**src/rtl/sp_port_arbiter_pkg.sv**
```systemverilog
// Shared constants for the single-port RAM arbiter: ownership modes and FSM encoding.
package sp_port_arbiter_pkg;

    localparam int MODE_SELECT = 0;  // ownership follows the external sel input
    localparam int MODE_RR     = 1;  // ownership rotates over requesting masters

    typedef enum logic [1:0] {
        ST_IDLE  = 2'd0,
        ST_OWN   = 2'd1,
        ST_DRAIN = 2'd2
    } arb_state_e;

endpackage

```
**src/rtl/sp_port_arbiter_rd_tag_pipe.sv**
```systemverilog
// Read tag pipeline: carries {valid, master id} for every issued read so the
// returning RAM data can be attributed to the master that issued it.
module rd_tag_pipe #(
    parameter int LAT  = 2,
    parameter int ID_W = 2
) (
    input  logic            clk,
    input  logic            rst,
    input  logic            push_vld,
    input  logic [ID_W-1:0] push_id,
    output logic            pop_vld,
    output logic [ID_W-1:0] pop_id
);

    logic [LAT-1:0]           vld_q, vld_d;
    logic [LAT-1:0][ID_W-1:0] id_q, id_d;

    // Shift one stage per cycle; stage 0 loads the read issued this cycle.
    always_comb begin
        vld_d    = vld_q;
        id_d     = id_q;
        vld_d[0] = push_vld;
        id_d[0]  = push_id;
        for (int i = 1; i < LAT; i++) begin
            vld_d[i] = vld_q[i-1];
            id_d[i]  = id_q[i-1];
        end
    end

    // Pipeline registers; reset discards every read still in flight.
    always_ff @(posedge clk or posedge rst) begin
        if (rst) begin
            vld_q <= '0;
            id_q  <= '0;
        end else begin
            vld_q <= vld_d;
            id_q  <= id_d;
        end
    end

    assign pop_vld = vld_q[LAT-1];
    assign pop_id  = id_q[LAT-1];

endmodule

```
**src/rtl/sp_port_arbiter.sv**
```systemverilog
// N-master front end for one single-port block RAM. One master owns the port at
// a time; ownership changes only after a drain of READ_LAT cycles so that read
// data in flight always returns to the master that asked for it.
module sp_port_arbiter
    import sp_port_arbiter_pkg::*;
#(
    parameter int N_MASTERS = 3,
    parameter int ADDR_W    = 11,
    parameter int DATA_W    = 32,
    parameter int READ_LAT  = 2,
    parameter int MODE      = 0
) (
    input  logic                          clk,
    input  logic                          rst,
    input  logic [$clog2(N_MASTERS)-1:0]  sel,
    input  logic [N_MASTERS-1:0]          req,
    output logic [N_MASTERS-1:0]          grant,
    input  logic [N_MASTERS-1:0]          m_oce,
    input  logic [N_MASTERS-1:0]          m_ce,
    input  logic [N_MASTERS-1:0]          m_wre,
    input  logic [N_MASTERS*ADDR_W-1:0]   m_ad,
    input  logic [N_MASTERS*DATA_W-1:0]   m_din,
    output logic [N_MASTERS-1:0]          m_rvalid,
    output logic [DATA_W-1:0]             rdata,
    output logic                          ram_oce,
    output logic                          ram_ce,
    output logic                          ram_wre,
    output logic [ADDR_W-1:0]             ram_ad,
    output logic [DATA_W-1:0]             ram_din,
    input  logic [DATA_W-1:0]             ram_dout
);

    localparam int ID_W  = $clog2(N_MASTERS);
    localparam int CNT_W = $clog2(READ_LAT) + 1;

    arb_state_e            state_q, state_d;
    logic [ID_W-1:0]       owner_q, owner_d;
    logic [ID_W-1:0]       last_owner_q, last_owner_d;
    logic [N_MASTERS-1:0]  grant_q, grant_d;
    logic [CNT_W-1:0]      cnt_q, cnt_d;

    logic                  sel_ok;
    logic                  rr_found;
    logic [ID_W-1:0]       rr_idx;
    int                    rr_k;
    logic                  issue_rd;
    logic                  pop_vld;
    logic [ID_W-1:0]       pop_id;

    // sel can encode more values than there are masters; those select nobody.
    assign sel_ok = (int'(sel) < N_MASTERS);

    // Round-robin pick: scan from farthest to nearest after last_owner so the
    // nearest requester wins; the previous owner therefore ranks last.
    always_comb begin
        rr_found = 1'b0;
        rr_idx   = '0;
        rr_k     = 0;
        for (int i = N_MASTERS; i >= 1; i--) begin
            rr_k = (int'(last_owner_q) + i) % N_MASTERS;
            if (req[rr_k]) begin
                rr_found = 1'b1;
                rr_idx   = ID_W'(rr_k);
            end
        end
    end

    // Ownership FSM: grant in IDLE, release on req drop (or sel move), drain.
    always_comb begin
        state_d      = state_q;
        owner_d      = owner_q;
        last_owner_d = last_owner_q;
        grant_d      = grant_q;
        cnt_d        = cnt_q;
        case (state_q)
            ST_IDLE: begin
                cnt_d = '0;
                if (MODE == MODE_SELECT) begin
                    if (sel_ok && req[sel]) begin
                        owner_d = sel;
                        grant_d = N_MASTERS'(1) << sel;
                        state_d = ST_OWN;
                    end
                end else if (rr_found) begin
                    owner_d = rr_idx;
                    grant_d = N_MASTERS'(1) << rr_idx;
                    state_d = ST_OWN;
                end
            end
            ST_OWN: begin
                if (!req[owner_q] || (MODE == MODE_SELECT && sel != owner_q)) begin
                    grant_d      = '0;
                    last_owner_d = owner_q;
                    cnt_d        = '0;
                    state_d      = ST_DRAIN;
                end
            end
            ST_DRAIN: begin
                if (cnt_q == CNT_W'(READ_LAT - 1)) begin
                    state_d = ST_IDLE;
                end else begin
                    cnt_d = cnt_q + 1'b1;
                end
            end
            default: begin
                state_d = ST_IDLE;
                grant_d = '0;
            end
        endcase
    end

    // FSM state, owner bookkeeping and registered grant.
    always_ff @(posedge clk or posedge rst) begin
        if (rst) begin
            state_q      <= ST_IDLE;
            owner_q      <= '0;
            last_owner_q <= ID_W'(N_MASTERS - 1);
            grant_q      <= '0;
            cnt_q        <= '0;
        end else begin
            state_q      <= state_d;
            owner_q      <= owner_d;
            last_owner_q <= last_owner_d;
            grant_q      <= grant_d;
            cnt_q        <= cnt_d;
        end
    end

    assign grant = grant_q;

    // RAM port: owner's controls pass straight through; idle values otherwise.
    always_comb begin
        ram_ce  = 1'b0;
        ram_wre = 1'b0;
        ram_oce = 1'b1;
        ram_ad  = '0;
        ram_din = '0;
        if (|grant_q) begin
            ram_ce  = m_ce[owner_q];
            ram_wre = m_wre[owner_q];
            ram_oce = m_oce[owner_q];
            ram_ad  = m_ad[owner_q*ADDR_W +: ADDR_W];
            ram_din = m_din[owner_q*DATA_W +: DATA_W];
        end
    end

    // A read is tracked even in the cycle its master drops req: grant is still high.
    assign issue_rd = (|grant_q) & m_ce[owner_q] & ~m_wre[owner_q];

    rd_tag_pipe #(
        .LAT  (READ_LAT),
        .ID_W (ID_W)
    ) u_rd_tag_pipe (
        .clk      (clk),
        .rst      (rst),
        .push_vld (issue_rd),
        .push_id  (owner_q),
        .pop_vld  (pop_vld),
        .pop_id   (pop_id)
    );

    // Decode the returning tag into a one-cycle per-master valid pulse.
    always_comb begin
        m_rvalid = '0;
        if (pop_vld) begin
            m_rvalid = N_MASTERS'(1) << pop_id;
        end
    end

    assign rdata = ram_dout;

endmodule

```
**config.mk**
```make
export PLATFORM = asap7
export DESIGN_NAME = sp_port_arbiter
export DESIGN_NICKNAME = d
export VERILOG_FILES = /design/src/rtl/sp_port_arbiter_pkg.sv /design/src/rtl/sp_port_arbiter_rd_tag_pipe.sv /design/src/rtl/sp_port_arbiter.sv
export SDC_FILE = /design/constraint.sdc
export NUM_CORES = 1
export LEC_CHECK = 0
export BUFFER_PORTS_ARGS = -buffer_cell BUFx2_ASAP7_75t_R
export CORE_MARGIN = 1.2
export CORE_UTILIZATION = 39
export CORNER = BC
export CTS_BUF_LIST = BUFx4_ASAP7_75t_R
export CTS_CLUSTER_DIAMETER = 10
export CTS_CLUSTER_SIZE = 30
export DETAILED_ROUTE_END_ITERATION = 6
export PLACE_DENSITY_LB_ADDON = 0.3
export SYNTH_ARGS = -nofsm -noshare
export SYNTH_HDL_FRONTEND = slang
export SYNTH_SLANG_ARGS = --single-unit
```
**constraint.sdc**
```tcl
# times in ps, capacitances in fF
create_clock -name clk -period 260 [get_ports clk]
set_input_delay 52 -clock clk [delete_from_list [all_inputs] [get_ports clk]]
set_output_delay 52 -clock clk [all_outputs]
set_load 3 [all_outputs]
```
**asap7_excerpts/config.mk**
```make
# From asap7/config.mk (excerpt)
# The design's config.mk overrides what is set with ?=.
export DONT_USE_CELLS          = *x1p*_ASAP7* *xp*_ASAP7*
export DONT_USE_CELLS          += SDF* ICG*
export MIN_ROUTING_LAYER       ?= M2
export MIN_CLK_ROUTING_LAYER   ?= M4
export MAX_ROUTING_LAYER       ?= M7
```
**asap7_excerpts/tech.lef**
```lef
# From asap7/lef/asap7_tech_1x_201209.lef (excerpt)
LAYER M1
  TYPE ROUTING ;
  DIRECTION VERTICAL ;
  PITCH 0.036 ;
  WIDTH 0.018 ;
END M1
LAYER M2
  TYPE ROUTING ;
  DIRECTION HORIZONTAL ;
  WIDTH 0.018 ;
  PITCH 0.045 0.036 ;
END M2
LAYER M3
  TYPE ROUTING ;
  DIRECTION VERTICAL ;
  PITCH 0.036 ;
  WIDTH 0.018 ;
END M3
LAYER M4
  TYPE ROUTING ;
  DIRECTION HORIZONTAL ;
  PITCH 0.048 ;
  WIDTH 0.024 ;
END M4
LAYER M5
  TYPE ROUTING ;
  DIRECTION VERTICAL ;
  PITCH 0.048 ;
  WIDTH 0.024 ;
END M5
LAYER M6
  TYPE ROUTING ;
  DIRECTION HORIZONTAL ;
  PITCH 0.064 ;
  WIDTH 0.032 ;
END M6
LAYER M7
  TYPE ROUTING ;
  DIRECTION VERTICAL ;
  PITCH 0.064 ;
  WIDTH 0.032 ;
  TYPE ROUTING ;
  DIRECTION VERTICAL ;
END M7
# From asap7/lef/asap7sc7p5t_28_R_1x_220121a.lef (excerpt)
SITE asap7sc7p5t
  CLASS CORE ;
  SIZE 0.054 BY 0.270 ;
END asap7sc7p5t
```
**asap7_excerpts/setRC.tcl**
```tcl
# From asap7/setRC.tcl (excerpt)
# kohm/um and fF/um, for estimates until the routed wires are extracted.
set_layer_rc -layer M2 -resistance 4.62311E-02 -capacitance 1.84542E-01
set_layer_rc -layer M3 -resistance 3.63251E-02 -capacitance 1.53955E-01
set_layer_rc -layer M4 -resistance 2.03083E-02 -capacitance 1.89434E-01
set_layer_rc -layer M5 -resistance 1.93005E-02 -capacitance 1.71593E-01
set_layer_rc -layer M6 -resistance 1.18619E-02 -capacitance 1.76146E-01
set_layer_rc -layer M7 -resistance 1.25311E-02 -capacitance 1.47030E-01
set_wire_rc -signal -resistance 3.23151E-02 -capacitance 1.73323E-01
set_wire_rc -clock -resistance 5.13971E-02 -capacitance 1.44549E-01
```
**asap7_excerpts/cells.lib**
```liberty
/* Excerpt of the cell library that the flow read, with its values unchanged. It holds, for a
   selection of cell families, the type with the most total area after synthesis (run 1). It also
   covers part of the worst setup path after synthesis (run 1). Some of that path's arcs have their
   delay table, with only the index points near the path's slews and loads. Where several tables fit
   an arc's edges, the slowest sets its delay; tables that set no delay on this path are left out.
   Units and nominal conditions, the same in each file, are given once. Everything else is left out.
   */
/* asap7/lib/NLDM/asap7sc7p5t_AO_RVT_FF_nldm_211120.lib.gz */
library (asap7sc7p5t_AO_RVT_FF_nldm_211120) {
  delay_model : table_lookup;
  capacitive_load_unit (1,ff);
  leakage_power_unit : "1pW";
  time_unit : "1ps";
  voltage_unit : "1V";
  input_threshold_pct_fall : 50;
  input_threshold_pct_rise : 50;
  nom_temperature : 0;
  nom_voltage : 0.77;
  output_threshold_pct_fall : 50;
  output_threshold_pct_rise : 50;
  slew_lower_threshold_pct_fall : 10;
  slew_lower_threshold_pct_rise : 10;
  slew_upper_threshold_pct_fall : 90;
  slew_upper_threshold_pct_rise : 90;
  operating_conditions (PVT_0P77V_0C) {
    process : 1;
    temperature : 0;
    voltage : 0.77;
  }
  lu_table_template (delay_template_7x7_x1) {
    variable_1 : input_net_transition;
    variable_2 : total_output_net_capacitance;
  }
  cell (AO21x1_ASAP7_75t_R) {
    area : 0.08748;
    pin (Y) {
      direction : output;
      function : "(A1 * A2) + (B)";
      max_capacitance : 46.08;
      timing () {
        related_pin : "B";
        timing_sense : positive_unate;
        timing_type : combinational;
        when : "(!A1 * A2)";
        cell_fall (delay_template_7x7_x1) {
          index_1 ("5, 10, 20");
          index_2 ("0.72, 1.44");
          values ( \
            "14.9859, 17.1689", \
            "16.1007, 18.2854", \
            "18.1893, 20.3957" \
          );
        }
      }
    }
    pin (A1) {
      direction : input;
      capacitance : 0.620008;
    }
    pin (A2) {
      direction : input;
      capacitance : 0.634173;
    }
    pin (B) {
      direction : input;
      capacitance : 0.634463;
    }
  }
  cell (AO22x1_ASAP7_75t_R) {
    area : 0.13122;
    leakage_power () {
      value : 71.8776;
    }
    pin (Y) {
      direction : output;
      function : "(A1 * A2) + (B1 * B2)";
      max_capacitance : 46.08;
    }
    pin (A1) {
      direction : input;
      capacitance : 0.415121;
    }
    pin (A2) {
      direction : input;
      capacitance : 0.451093;
    }
    pin (B1) {
      direction : input;
      capacitance : 0.439486;
    }
    pin (B2) {
      direction : input;
      capacitance : 0.466129;
    }
  }
}
/* asap7/lib/NLDM/asap7sc7p5t_INVBUF_RVT_FF_nldm_220122.lib.gz */
library (asap7sc7p5t_INVBUF_RVT_FF_nldm_211120) {
  lu_table_template (delay_template_7x7_x1) {
    variable_1 : input_net_transition;
    variable_2 : total_output_net_capacitance;
  }
  cell (BUFx2_ASAP7_75t_R) {
    area : 0.0729;
    leakage_power () {
      value : 86.9786;
    }
    pin (Y) {
      direction : output;
      function : "A";
      max_capacitance : 92.16;
      timing () {
        related_pin : "A";
        timing_sense : positive_unate;
        timing_type : combinational;
        cell_fall (delay_template_7x7_x1) {
          index_1 ("10, 20, 40");
          index_2 ("2.88, 5.76, 11.52");
          values ( \
            "17.2451, 21.0313, 27.9712", \
            "20.3794, 24.1683, 31.066", \
            "25.2633, 29.1814, 36.1697" \
          );
        }
      }
    }
    pin (A) {
      direction : input;
      capacitance : 0.577042;
    }
  }
}
/* asap7/lib/NLDM/asap7sc7p5t_SIMPLE_RVT_FF_nldm_211120.lib.gz */
library (asap7sc7p5t_SIMPLE_RVT_FF_nldm_250407) {
  lu_table_template (delay_template_7x7) {
    variable_1 : input_net_transition;
    variable_2 : total_output_net_capacitance;
  }
  cell (AND2x2_ASAP7_75t_R) {
    area : 0.08748;
    cell_leakage_power : 91.3895;
    leakage_power () {
      value : 91.3895;
    }
    pin (Y) {
      direction : output;
      function : "(A * B)";
      max_capacitance : 92.16;
      timing () {
        related_pin : "A";
        timing_sense : positive_unate;
        timing_type : combinational;
        cell_fall (delay_template_7x7) {
          index_1 ("10, 20");
          index_2 ("1.44, 2.88, 5.76");
          values ( \
            "16.4898, 18.7461, 22.5859", \
            "19.8157, 22.0731, 25.917" \
          );
        }
      }
      timing () {
        related_pin : "B";
        timing_sense : positive_unate;
        timing_type : combinational;
        cell_fall (delay_template_7x7) {
          index_1 ("5, 10");
          index_2 ("1.44, 2.88, 5.76");
          values ( \
            "13.9294, 16.1726, 19.993", \
            "15.5715, 17.8149, 21.6388" \
          );
        }
      }
    }
    pin (A) {
      direction : input;
      capacitance : 0.565527;
    }
    pin (B) {
      direction : input;
      capacitance : 0.577011;
    }
  }
}
/* asap7/lib/NLDM/asap7sc7p5t_SEQ_RVT_FF_nldm_220123.lib */
library (asap7sc7p5t_SEQ_RVT_FF_nldm_220123) {
  lu_table_template (delay_template_7x7) {
    variable_1 : input_net_transition;
    variable_2 : total_output_net_capacitance;
  }
  cell (DFFASRHQNx1_ASAP7_75t_R) {
    area : 0.37908;
    leakage_power () {
      value : 190.671;
    }
    pin (QN) {
      direction : output;
      function : "IQN";
      max_capacitance : 46.08;
      timing () {
        related_pin : "CLK";
        timing_sense : non_unate;
        timing_type : rising_edge;
        cell_fall (delay_template_7x7) {
          index_1 ("5, 10");
          index_2 ("2.88, 5.76, 11.52");
          values ( \
            "46.7566, 56.3899, 71.9257", \
            "48.2945, 57.9249, 73.4601" \
          );
        }
      }
    }
    pin (CLK) {
      direction : input;
      capacitance : 0.503152;
    }
    pin (D) {
      direction : input;
      capacitance : 0.623429;
    }
    pin (RESETN) {
      direction : input;
      capacitance : 0.802909;
    }
    pin (SETN) {
      direction : input;
      capacitance : 1.16446;
    }
    ff (IQN,IQNN) {
      clear : "!SETN";
      clocked_on : "CLK";
      next_state : "!D";
      preset : "!RESETN";
    }
  }
}
```
**The excerpt's cells in the synthesized netlist (run 1)**

Instances and area:

| library cell | number | area (um^2) |
|---|---|---|
| AND2x2 | 95 | 8.311 |
| AO22x1 | 45 | 5.905 |
| DFFASRHQNx1 | 15 | 5.686 |
| AO21x1 | 53 | 4.636 |
| BUFx2 | 55 | 4.010 |
| types not in the excerpt (17) | 52 | 4.141 |
| total | 315 | 32.688 |

**Worst setup path after synthesis (run 1), arc by arc**

Ideal clock, no wire load.

- Kind: register -> output
- Launch clock arrival: 0.0 ps

Arcs:

| library cell | pins | edge in and out | slew at the input (ps) | load (fF) | cell delay (ps) | arrival at the output (ps) |
|---|---|---|---|---|---|---|
| DFFASRHQNx1 | CLK -> QN | rise -> fall | 0.0 | 3.63 | 47.7 | 47.7 |
| BUFx2 | A -> Y | fall -> fall | 30.4 | 5.63 | 26.6 | 74.3 |
| BUFx2 | A -> Y | fall -> fall | 17.5 | 5.54 | 23.1 | 97.4 |
| AND2x2 | A -> Y | fall -> fall | 16.9 | 0.63 | 17.5 | 114.9 |
| AO21x1 | B -> Y | fall -> fall | 5.5 | 0.43 | 14.2 | 129.2 |
| AO22x1 | B1 -> Y | fall -> fall | 6.1 | 0.58 | 17.7 | 146.9 |
| AND2x2 | B -> Y | fall -> fall | 7.6 | 3.00 | 17.2 | 164.1 |

- Data arrival time: 164.1 ps
- Data required time: 208.0 ps
- Slack: 43.9 ps

==> summary.md, run 1 <==
| Metric | Value |
|---|---|
| Die extent in x | 11.6 µm |
| Peak VDD IR | 8.17 mV |
| FF-to-FF Start | owner_q[0]$_DFFE_PP0P_ |
| Pwr dens | 30300 nW/µm² |
| Grt total ovfl | 0 |
| PortBufs | 196 |
| R2r worst-path depth | 7 |
| CTS buffer count | 3 |
| Final hold vios | 0 |
| Status | completed |
| Via count | 3505 |
| Synthesized flop and latch total | 15 |
| Pre-CTS setup slack | 31.4 ps |
| Highest clock rate | 3860 MHz |
| Seq pwr share | 9.9% |
| Area occupied by multi-input gates | 22.2 µm² |
| Pin count of the biggest net entering global routing | 49 |
| Worst Tran Pin Value | 95.2 ps |
| Sw frac | 42.8% |
| Commonest non-fill, non-tap cell in the layout | BUFx2 |
| Vias in the first global route | 3367 |
| H-tree levels | 1 |
| Fraction of layout cells with a size suffix above 1 | 65.6% |
| Nets | 661 |
| CP startpoint kind | flip-flop |
| Clk buf depth | 2 |
| Ant. Diodes | 0 |
| Hold Buf Count CTS | 0 |
| Unrepaired setup endpoints after global routing | true |
| Worst Setup SP | owner_q[0]$_DFFE_PP0P_ |
| First DRT Iteration DRCs | 86 |
| Site Rows | 33 |
| Total core area | 80.8 µm² |
| Commonest register cell after synthesis | DFFASRHQNx1 |
| Post-DRT Antenna Nets | 0 |
| Setup ws final | 1.06 ps |
| Via-per-instance ratio | 6.38 |
| Sequential cell area | 5.69 µm² |
| Worst reg2reg path endpoint | grant[0]$_DFFE_PP0P_ |
| Filler instances | 470 |
| Setup crit end | ram_din[25] |
| Crit path time final | 259 ps |
| Mean post-synth cell area | 0.104 µm² |
| Area Growth Syn to Fin | 48.8% |
| Number of distinct library cells after synthesis | 22 |
| NetSw | 0.000632 W |
| Clock root cell | BUFx4 |
| Total Power | 0.00148 W |
| Leakage power | 30.4 nW |
| Boundary pin count | 261 |
| CTS tree | built |
| Crit. End Element | output port |
| Die Y | 11.6 µm |
| Worst-path clk slew | 15 ps |
| Die Area | 134 µm² |
| WL/cell | 2.06 µm |
| Post-DP HPWL | 871 µm |
| Slew headroom | 70.2% |
| Most frequent cells in the layout | 181 x BUFx2, 88 x AND2x2, 53 x AO21x1 |
| Synth Warn # | 1 |
| Worst skew pair latency | 38 ps |
| Crit-path max FO | 46 |
| Initial Util | 40.4% |
| Worst Path Arrival | 207 ps |
| CP Data Required Time | 208 ps |
| Crit Path Class | flip-flop to output port |
| Fin util | 60.2% |
| Total Wirelength | 1130 µm |
| Reg2Reg Setup Slack | 59 ps |
| First-pass GRT wire length | 1700 µm |
| Area of the mapped netlist | 32.7 µm² |
| Total track usage | 9.64% |
| Clk pwr share | 4.0% |
| Hold Crit Class | flip-flop to flip-flop |
| Share of flip-flops with an asynchronous set or reset | 100% |
| Pint | 0.000844 W |
| Slew Viols, Final | 0 |
| Period utilization | 99.6% |
| Sink Count | 15 |
| Setup TNS | 0 ps |
| Max Cap Viol | 0 |
| Final Setup Violations | 0 |
| DRC Markers | 0 |
| Comb pwr share | 86.1% |
| DRT Pass-1 Iters | 2 |
| Post-Syn Instances | 315 |
| Final GP Congestion | 0.532 |
| Fin Clk Skew | 1.69 ps |
| Post-synthesis sequential area ratio | 17.4% |
state kept, by name, summed over array words and instances (netlist names):
| register | count |
|---|---|
| state_q | 2 |
| u_rd_tag_pipe.vld_q | 2 |
| u_rd_tag_pipe.id_d | 2 |
| owner_q | 2 |
| grant | 3 |
| cnt_q | 2 |
| u_rd_tag_pipe.pop_id | 2 |
metrics by stage:
step / hold slack, ps / cells / instance area [µm²]
after floorplan: 30.8 / 329 / 33.3
after global placement: 31.1 / 540 / 45.8
after detailed placement: 31.6 / 540 / 45.8
after CTS: 31.6 / 545 / 46.5
after global routing: 32.5 / 549 / 48.7
final: 31.2 / 549 / 48.7
synthesized netlist by cell type, types with 2 or more instances:
cell,number,share of area [%]
AND3x1,6,1.6
AO22x1,45,18
OA211x2,3,1.1
INVx1,21,2.8
BUFx2,55,12
OAI21x1,2,0.71
AO21x1,53,14
OR3x1,3,0.80
AND2x2,95,25
AND4x1,3,0.94
OR2x2,2,0.54
DFFASRHQNx1,15,17
OA21x2,3,0.94
what timing repair did:
item / 4_1_cts / 5_1_grt
setup endpoints to repair: 45 / 45
endpoints found under the hold margin: 0 / 0
resized for setup: 8 / 54
setup buffers: 1 / 2
cloned: 0 / 2
pin swaps: 0 / 4
area by class of cell:
cell class,instances,area share [%]
flip-flops and latches,15,11.7
inverters,22,2.10
repair buffers,207,34.6
clock inverters,1,0.120
multi-input cells,220,45.5
tie cells,15,1.35
clock buffers,3,0.629
well taps,66,3.96
worst max-delay path, stage by stage (launching register included):
cell and delay [ps]:
DFFASRHQNx1 44, BUFx6f 18, BUFx3 14, AND2x6 22
AO22x2 28, AND2x4 13, BUFx2 17
layer usage:
layer  track usage [%]  up-vias  share of wire (%)  routed length (µm)
M3                16.7      304                 40                 456
M1                   -     1367                  -                   -
M5                5.40       20                 11                 120
M4                6.33      130                 16                 183
M7                   0        -                  0                   0
M2                19.2     1684                 32                 365
M6               0.513        0               0.27                   3
cell families after synthesis:
| group | after synthesis | share of synthesized area (%) |
|---|---|---|
| AO/OA/AOI/OAI | 110 | 36.8 |
| buffers and inverters | 79 | 16.1 |
| flip-flops | 15 | 17.4 |
| AND/OR/NAND/NOR | 110 | 29.7 |
| other | 1 | 0.134 |
worst min path at each step:
stage                                                start                           endpoint  slack, ps  depth (start not counted)
final                      u_rd_tag_pipe.id_d[2]$_DFF_PP0_  u_rd_tag_pipe.pop_id[0]$_DFF_PP0_         31                          1
after global routing       u_rd_tag_pipe.id_d[2]$_DFF_PP0_  u_rd_tag_pipe.pop_id[0]$_DFF_PP0_         32                          1
after CTS                  u_rd_tag_pipe.id_d[2]$_DFF_PP0_  u_rd_tag_pipe.pop_id[0]$_DFF_PP0_         32                          1
after detailed placement   u_rd_tag_pipe.id_d[2]$_DFF_PP0_  u_rd_tag_pipe.pop_id[0]$_DFF_PP0_         32                          1
after global placement    u_rd_tag_pipe.vld_q[0]$_DFF_PP0_   u_rd_tag_pipe.vld_q[1]$_DFF_PP0_         31                          1
after floorplan            u_rd_tag_pipe.id_d[2]$_DFF_PP0_  u_rd_tag_pipe.pop_id[0]$_DFF_PP0_         31                          1
power groups by stage:
stage                     logic (W)  registers, W  clock network (W)
after floorplan            0.000925      0.000145                  0
after global routing        0.00132      0.000148          0.0000625
after CTS                   0.00114      0.000150          0.0000599
after global placement      0.00112      0.000149                  0
final                       0.00127      0.000146          0.0000592
after detailed placement    0.00113      0.000150                  0
Note: power is estimated with default switching activity, not from simulation.
==> run 2: changes to the inputs <==
--- a/config.mk
+++ b/config.mk
@@ -9,10 +9,11 @@
 export CORE_MARGIN = 1.2
 export CORE_UTILIZATION = 39
 export CORNER = BC
-export CTS_BUF_LIST = BUFx4_ASAP7_75t_R
+export CTS_BUF_LIST = BUFx2_ASAP7_75t_R BUFx4_ASAP7_75t_R BUFx8_ASAP7_75t_R
 export CTS_CLUSTER_DIAMETER = 10
 export CTS_CLUSTER_SIZE = 30
 export DETAILED_ROUTE_END_ITERATION = 6
+export GPL_ROUTABILITY_DRIVEN = 1
 export PLACE_DENSITY_LB_ADDON = 0.3
 export SYNTH_ARGS = -nofsm -noshare
 export SYNTH_HDL_FRONTEND = slang
==> constraint.sdc (replaced) <==
# times in ps, capacitances in fF
create_clock -name clk -period 320 [get_ports clk]
set_input_delay 64 -clock clk [delete_from_list [all_inputs] [get_ports clk]]
set_output_delay 64 -clock clk [all_outputs]
set_load 3 [all_outputs]
==> run 2 against run 1 <==
Net effect: sequential share of layout area up 0.65 points; via count down 1.1%; total power down 27%; highest routed layer unchanged; sequential power down 13%; combinational power down 29%; die area unchanged; final cell count down 0.91%.
==> summary.md, run 2 (synthesized netlist as in run 1, its figures left out) <==
| Metric | Value |
|---|---|
| Status | completed |
| Worst Tran Pin Value | 120 ps |
| CTS buffer count | 3 |
| Fin util | 57.0% |
| Max Cap Viol | 0 |
| Total Power | 0.00107 W |
| Setup bufs post-CTS | 0 |
| Sequential cell area | 5.69 µm² |
| Slew headroom | 62.4% |
| Most frequent cells in the layout | 200 x BUFx2, 95 x AND2x2, 53 x AO21x1 |
| R2r worst-path depth | 6 |
| Total core area | 80.8 µm² |
| Commonest non-fill, non-tap cell in the layout | BUFx2 |
| Worst reg2reg path endpoint | grant[0]$_DFFE_PP0P_ |
| Vias in the first global route | 3374 |
| PortBufs | 196 |
| Sink Count | 15 |
| Worst skew pair latency | 31 ps |
| Site Rows | 33 |
| H-tree levels | 1 |
| WL/cell | 1.96 µm |
| Unrepaired setup endpoints after global routing | false |
| Fraction of layout cells with a size suffix above 1 | 64.9% |
| Period utilization | 96.7% |
| Die Area | 134 µm² |
| Total Wirelength | 1070 µm |
| Crit-path max FO | 46 |
| Clock root cell | BUFx2 |
| Ant. Diodes | 0 |
| Post-DP HPWL | 869 µm |
| Boundary pin count | 261 |
| Setup TNS | 0 ps |
| Nets | 656 |
| Filler instances | 494 |
| DRT Pass-1 Iters | 2 |
| Die Y | 11.6 µm |
| First DRT Iteration DRCs | 58 |
| DRC Markers | 0 |
| CTS tree | built |
| CP Data Required Time | 256 ps |
| Final Setup Violations | 0 |
| FF-to-FF Start | owner_q[0]$_DFFE_PP0P_ |
| Pin count of the biggest net entering global routing | 49 |
| Area Growth Syn to Fin | 41.0% |
| Worst Path Arrival | 245 ps |
| Die extent in x | 11.6 µm |
| Worst Setup SP | owner_q[0]$_DFFE_PP0P_ |
| Leakage power | 26.7 nW |
| Setup crit end | ram_din[30] |
| Clk buf depth | 2 |
| Peak VDD IR | 4.26 mV |
| Final GP Congestion | 0.542 |
| Initial Util | 40.4% |
| Post-DRT Antenna Nets | 0 |
| Via-per-instance ratio | 6.38 |
| Pwr dens | 23300 nW/µm² |
| Hold Buf Count CTS | 0 |
| Worst Hold Launch | u_rd_tag_pipe.id_d[2]$_DFF_PP0_ |
| Fin Clk Skew | 1.98 ps |
| Reg2Reg Setup Slack | 87 ps |
| Grt total ovfl | 0 |
| CP startpoint kind | flip-flop |
| First-pass GRT wire length | 1660 µm |
| Highest clock rate | 3230 MHz |
| Area occupied by multi-input gates | 21.7 µm² |
| Crit Path Class | flip-flop to output port |
| Via count | 3468 |
| Crit. End Element | output port |
| CTS resizes | 0 |
| Worst-path clk slew | 19 ps |
| Total track usage | 9.30% |
| Hold Crit Class | flip-flop to flip-flop |
| Slew Viols, Final | 0 |
| Crit path time final | 309 ps |
| Final hold vios | 0 |
| Max reg flops | 3 |
[run 2: cell type report]
type | count | share of cell area, %
repair buffers | 202 | 32.1
multi-input cells | 220 | 47.1
tie cells | 15 | 1.42
well taps | 66 | 4.18
clock buffers | 4 | 0.633
flip-flops and latches | 15 | 12.3
inverters | 22 | 2.18
[run 2: worst min path at each step]
stage,slack [ps],end,depth (start not counted)
floorplan,31,u_rd_tag_pipe.pop_id[0]$_DFF_PP0_,1
global placement,31,u_rd_tag_pipe.vld_q[1]$_DFF_PP0_,1
detailed placement,32,u_rd_tag_pipe.pop_id[1]$_DFF_PP0_,1
CTS,31,u_rd_tag_pipe.pop_id[0]$_DFF_PP0_,1
global route,32,u_rd_tag_pipe.pop_id[0]$_DFF_PP0_,1
finish,30,u_rd_tag_pipe.pop_id[0]$_DFF_PP0_,1
[run 2: routing by layer]
metal | wire length (µm) | track usage [%]
M2 | 346 | 18.9
M5 | 123 | 5.46
M4 | 172 | 5.21
M6 | 3 | 0.513
M3 | 421 | 16.3
M7 | 0 | 0
[run 2: stage by stage]
| step | setup slack [ps] | area, µm² | hold slack, ps | cells |
|---|---|---|---|---|
| after floorplan | 91.9 | 33.3 | 30.8 | 329 |
| after global placement | 59.1 | 45.8 | 31.2 | 540 |
| after detailed placement | 57.7 | 45.8 | 31.6 | 540 |
| after CTS | 20.5 | 46.1 | 31.4 | 544 |
| after global routing | 5.13 | 46.1 | 32.1 | 544 |
| final | 10.6 | 46.1 | 30.4 | 544 |
[run 2: critical path: stages, from the launching register on]
cell and delay (ps):
DFFASRHQNx1 72, AND2x2 52, AO22x1 34, AND2x2 15
BUFx2 17
[run 2: report_power, final]
part           internal (W)  leakage, nW  total [W]  switching, W
Sequential        0.0000988         1.62   0.000127     0.0000283
Combinational      0.000473         24.9   0.000907      0.000434
Clock             0.0000167        0.174  0.0000384     0.0000217
==> run 3: changes to the inputs <==
--- a/config.mk
+++ b/config.mk
@@ -9,7 +9,7 @@
 export CORE_MARGIN = 1.2
 export CORE_UTILIZATION = 39
 export CORNER = BC
-export CTS_BUF_LIST = BUFx2_ASAP7_75t_R BUFx4_ASAP7_75t_R BUFx8_ASAP7_75t_R
+export CTS_BUF_LIST = BUFx8_ASAP7_75t_R BUFx16f_ASAP7_75t_R
 export CTS_CLUSTER_DIAMETER = 10
 export CTS_CLUSTER_SIZE = 30
 export DETAILED_ROUTE_END_ITERATION = 6
==> run 3 against run 2 <==
Net effect: largest power group unchanged; final cell count did not move; clock power is 73% higher; die area is the same; hold slack better by 0.93 ps; register-to-register slack improved by 2 ps; routed wire length barely moved; worst setup slack improved by 2.4 ps; largest cell class unchanged; clock skew is 0.81 ps lower; combinational power about the same.
==> summary.md, run 3 (synthesized netlist as in run 1, its figures left out) <==
| Metric | Value |
|---|---|
| Status | completed |
| Non-Filler Instances | 544 |
| Slew Viols, Final | 0 |
| Die Area | 134 µm² |
| Total Wirelength | 1070 µm |
| Highest clock rate | 3260 MHz |
| Hold Buf Count CTS | 0 |
| Via-per-instance ratio | 6.35 |
| Initial Util | 40.4% |
| Leakage power | 27.0 nW |
| DRC Markers | 0 |
| Ant. Diodes | 0 |
| Setup TNS | 0 ps |
| Total track usage | 9.33% |
| Cell count after placement | 540 |
| Slew headroom | 63.8% |
| Pin count of the biggest net entering global routing | 49 |
| First-pass GRT wire length | 1670 µm |
| Crit. End Element | output port |
| CP Data Required Time | 256 ps |
| Peak VDD IR | 5.14 mV |
| Total core area | 80.8 µm² |
| Most frequent cells in the layout | 196 x BUFx2, 95 x AND2x2, 53 x AO21x1 |
| Nets | 656 |
| CTS resizes | 0 |
| Hold Crit Class | flip-flop to flip-flop |
| Worst Path Arrival | 243 ps |
| Worst Tran Pin Value | 116 ps |
| Area Growth Syn to Fin | 41.8% |
| First DRT Iteration DRCs | 57 |
| Clk buf depth | 2 |
| Worst skew pair latency | 33 ps |
| Worst-path clk slew | 10 ps |
| Slowest-stage cell, CP | DFFASRHQNx1 |
| Clock root cell | BUFx8 |
| CTS buffer count | 3 |
| Setup crit end | ram_din[30] |
| Crit Path Class | flip-flop to output port |
| Site Rows | 33 |
| Unrepaired setup endpoints after global routing | false |
| Crit path time final | 307 ps |
| Max Cap Viol | 0 |
| Crit-path max FO | 46 |
| Vias in the first global route | 3383 |
| Grt total ovfl | 0 |
| Post-DP HPWL | 869 µm |
| WL/cell | 1.96 µm |
| R2r worst-path depth | 6 |
| Worst path max stage delay | 69 ps |
| Fraction of layout cells with a size suffix above 1 | 64.6% |
| Fin Clk Skew | 1.17 ps |
| WP depth | 4 |
| Die extent in x | 11.6 µm |
| Sequential cell area | 5.69 µm² |
| Die Y | 11.6 µm |
| Pwr dens | 23800 nW/µm² |
| Cell Chain, Critical Path | AND2x2, AO22x1, AND2x2, BUFx2 |
| Period utilization | 95.9% |
| Reg2Reg Setup Slack | 90 ps |
| Worst Setup SP | owner_q[0]$_DFFE_PP0P_ |
| FF-to-FF Start | owner_q[0]$_DFFE_PP0P_ |
| Final hold vios | 0 |
| Worst Path Buf+Inv | 1 |
| Final Setup Violations | 0 |
| DRT Pass-1 Iters | 2 |
| Commonest non-fill, non-tap cell in the layout | BUFx2 |
| H-tree levels | 1 |
| Filler instances | 492 |
| Post-DRT Antenna Nets | 0 |
| Most numerous cell on the critical path | AND2x2 |
| Crit path max-delay family | flip-flops |
| Via count | 3454 |
| Area occupied by multi-input gates | 21.7 µm² |
| Sink Count | 15 |
| Boundary pin count | 261 |
| Fin util | 57.4% |
| Max reg flops | 3 |
| Worst Hold Launch | u_rd_tag_pipe.id_d[3]$_DFF_PP0_ |
| CP startpoint kind | flip-flop |
| Final GP Congestion | 0.542 |
| PortBufs | 196 |
| Setup bufs post-CTS | 0 |
| CTS tree | built |
| Worst reg2reg path endpoint | grant[0]$_DFFE_PP0P_ |
==> run 3: layer usage <==
layer  part of all wire, %  routed length (µm)  up-vias  track usage, %
M5                      12                 125       18            5.56
M3                      39                 420      298            16.3
M7                       0                   0        -               0
M6                    0.28                   3        0           0.513
M4                      16                 169      138            5.30
M1                       -                   -     1357               -
M2                      33                 349     1643            18.8
==> run 3: metrics by stage <==
| step | power [W] | hold WS, ps | setup WS, ps | instance area (µm²) |
|---|---|---|---|---|
| floorplan | 0.000870 | 30.8 | 91.9 | 33.3 |
| global placement | 0.00103 | 31.2 | 59.1 | 45.8 |
| detailed placement | 0.00104 | 31.6 | 57.7 | 45.8 |
| CTS | 0.00111 | 31.8 | 21.9 | 46.4 |
| global route | 0.00115 | 33.3 | 7.51 | 46.4 |
| finish | 0.00110 | 31.3 | 13.0 | 46.4 |
==> run 3: worst min-delay path by stage <==
stage | end | slack (ps) | depth (start not counted)
finish | u_rd_tag_pipe.pop_id[1]$_DFF_PP0_ | 31 | 1
global route | u_rd_tag_pipe.pop_id[0]$_DFF_PP0_ | 33 | 1
floorplan | u_rd_tag_pipe.pop_id[0]$_DFF_PP0_ | 31 | 1
detailed placement | u_rd_tag_pipe.pop_id[1]$_DFF_PP0_ | 32 | 1
CTS | u_rd_tag_pipe.pop_id[1]$_DFF_PP0_ | 32 | 1
global placement | u_rd_tag_pipe.vld_q[1]$_DFF_PP0_ | 31 | 1
==> run 3: final cells by class <==
| cell class | count | area share (%) |
|---|---|---|
| sequential | 15 | 12.3 |
| clock inverter | 1 | 0.0943 |
| inverter | 22 | 2.17 |
| clock buffer | 3 | 1.13 |
| multi-input combinational | 220 | 46.8 |
| timing repair buffer | 202 | 31.9 |
| tie | 15 | 1.42 |
| tap | 66 | 4.15 |
==> run 3: where the power goes <==
part	switching, W	internal, W
logic	0.000434	0.000473
registers	0.0000281	0.0000995
clock network	0.0000235	0.0000431
total	0.000486	0.000615
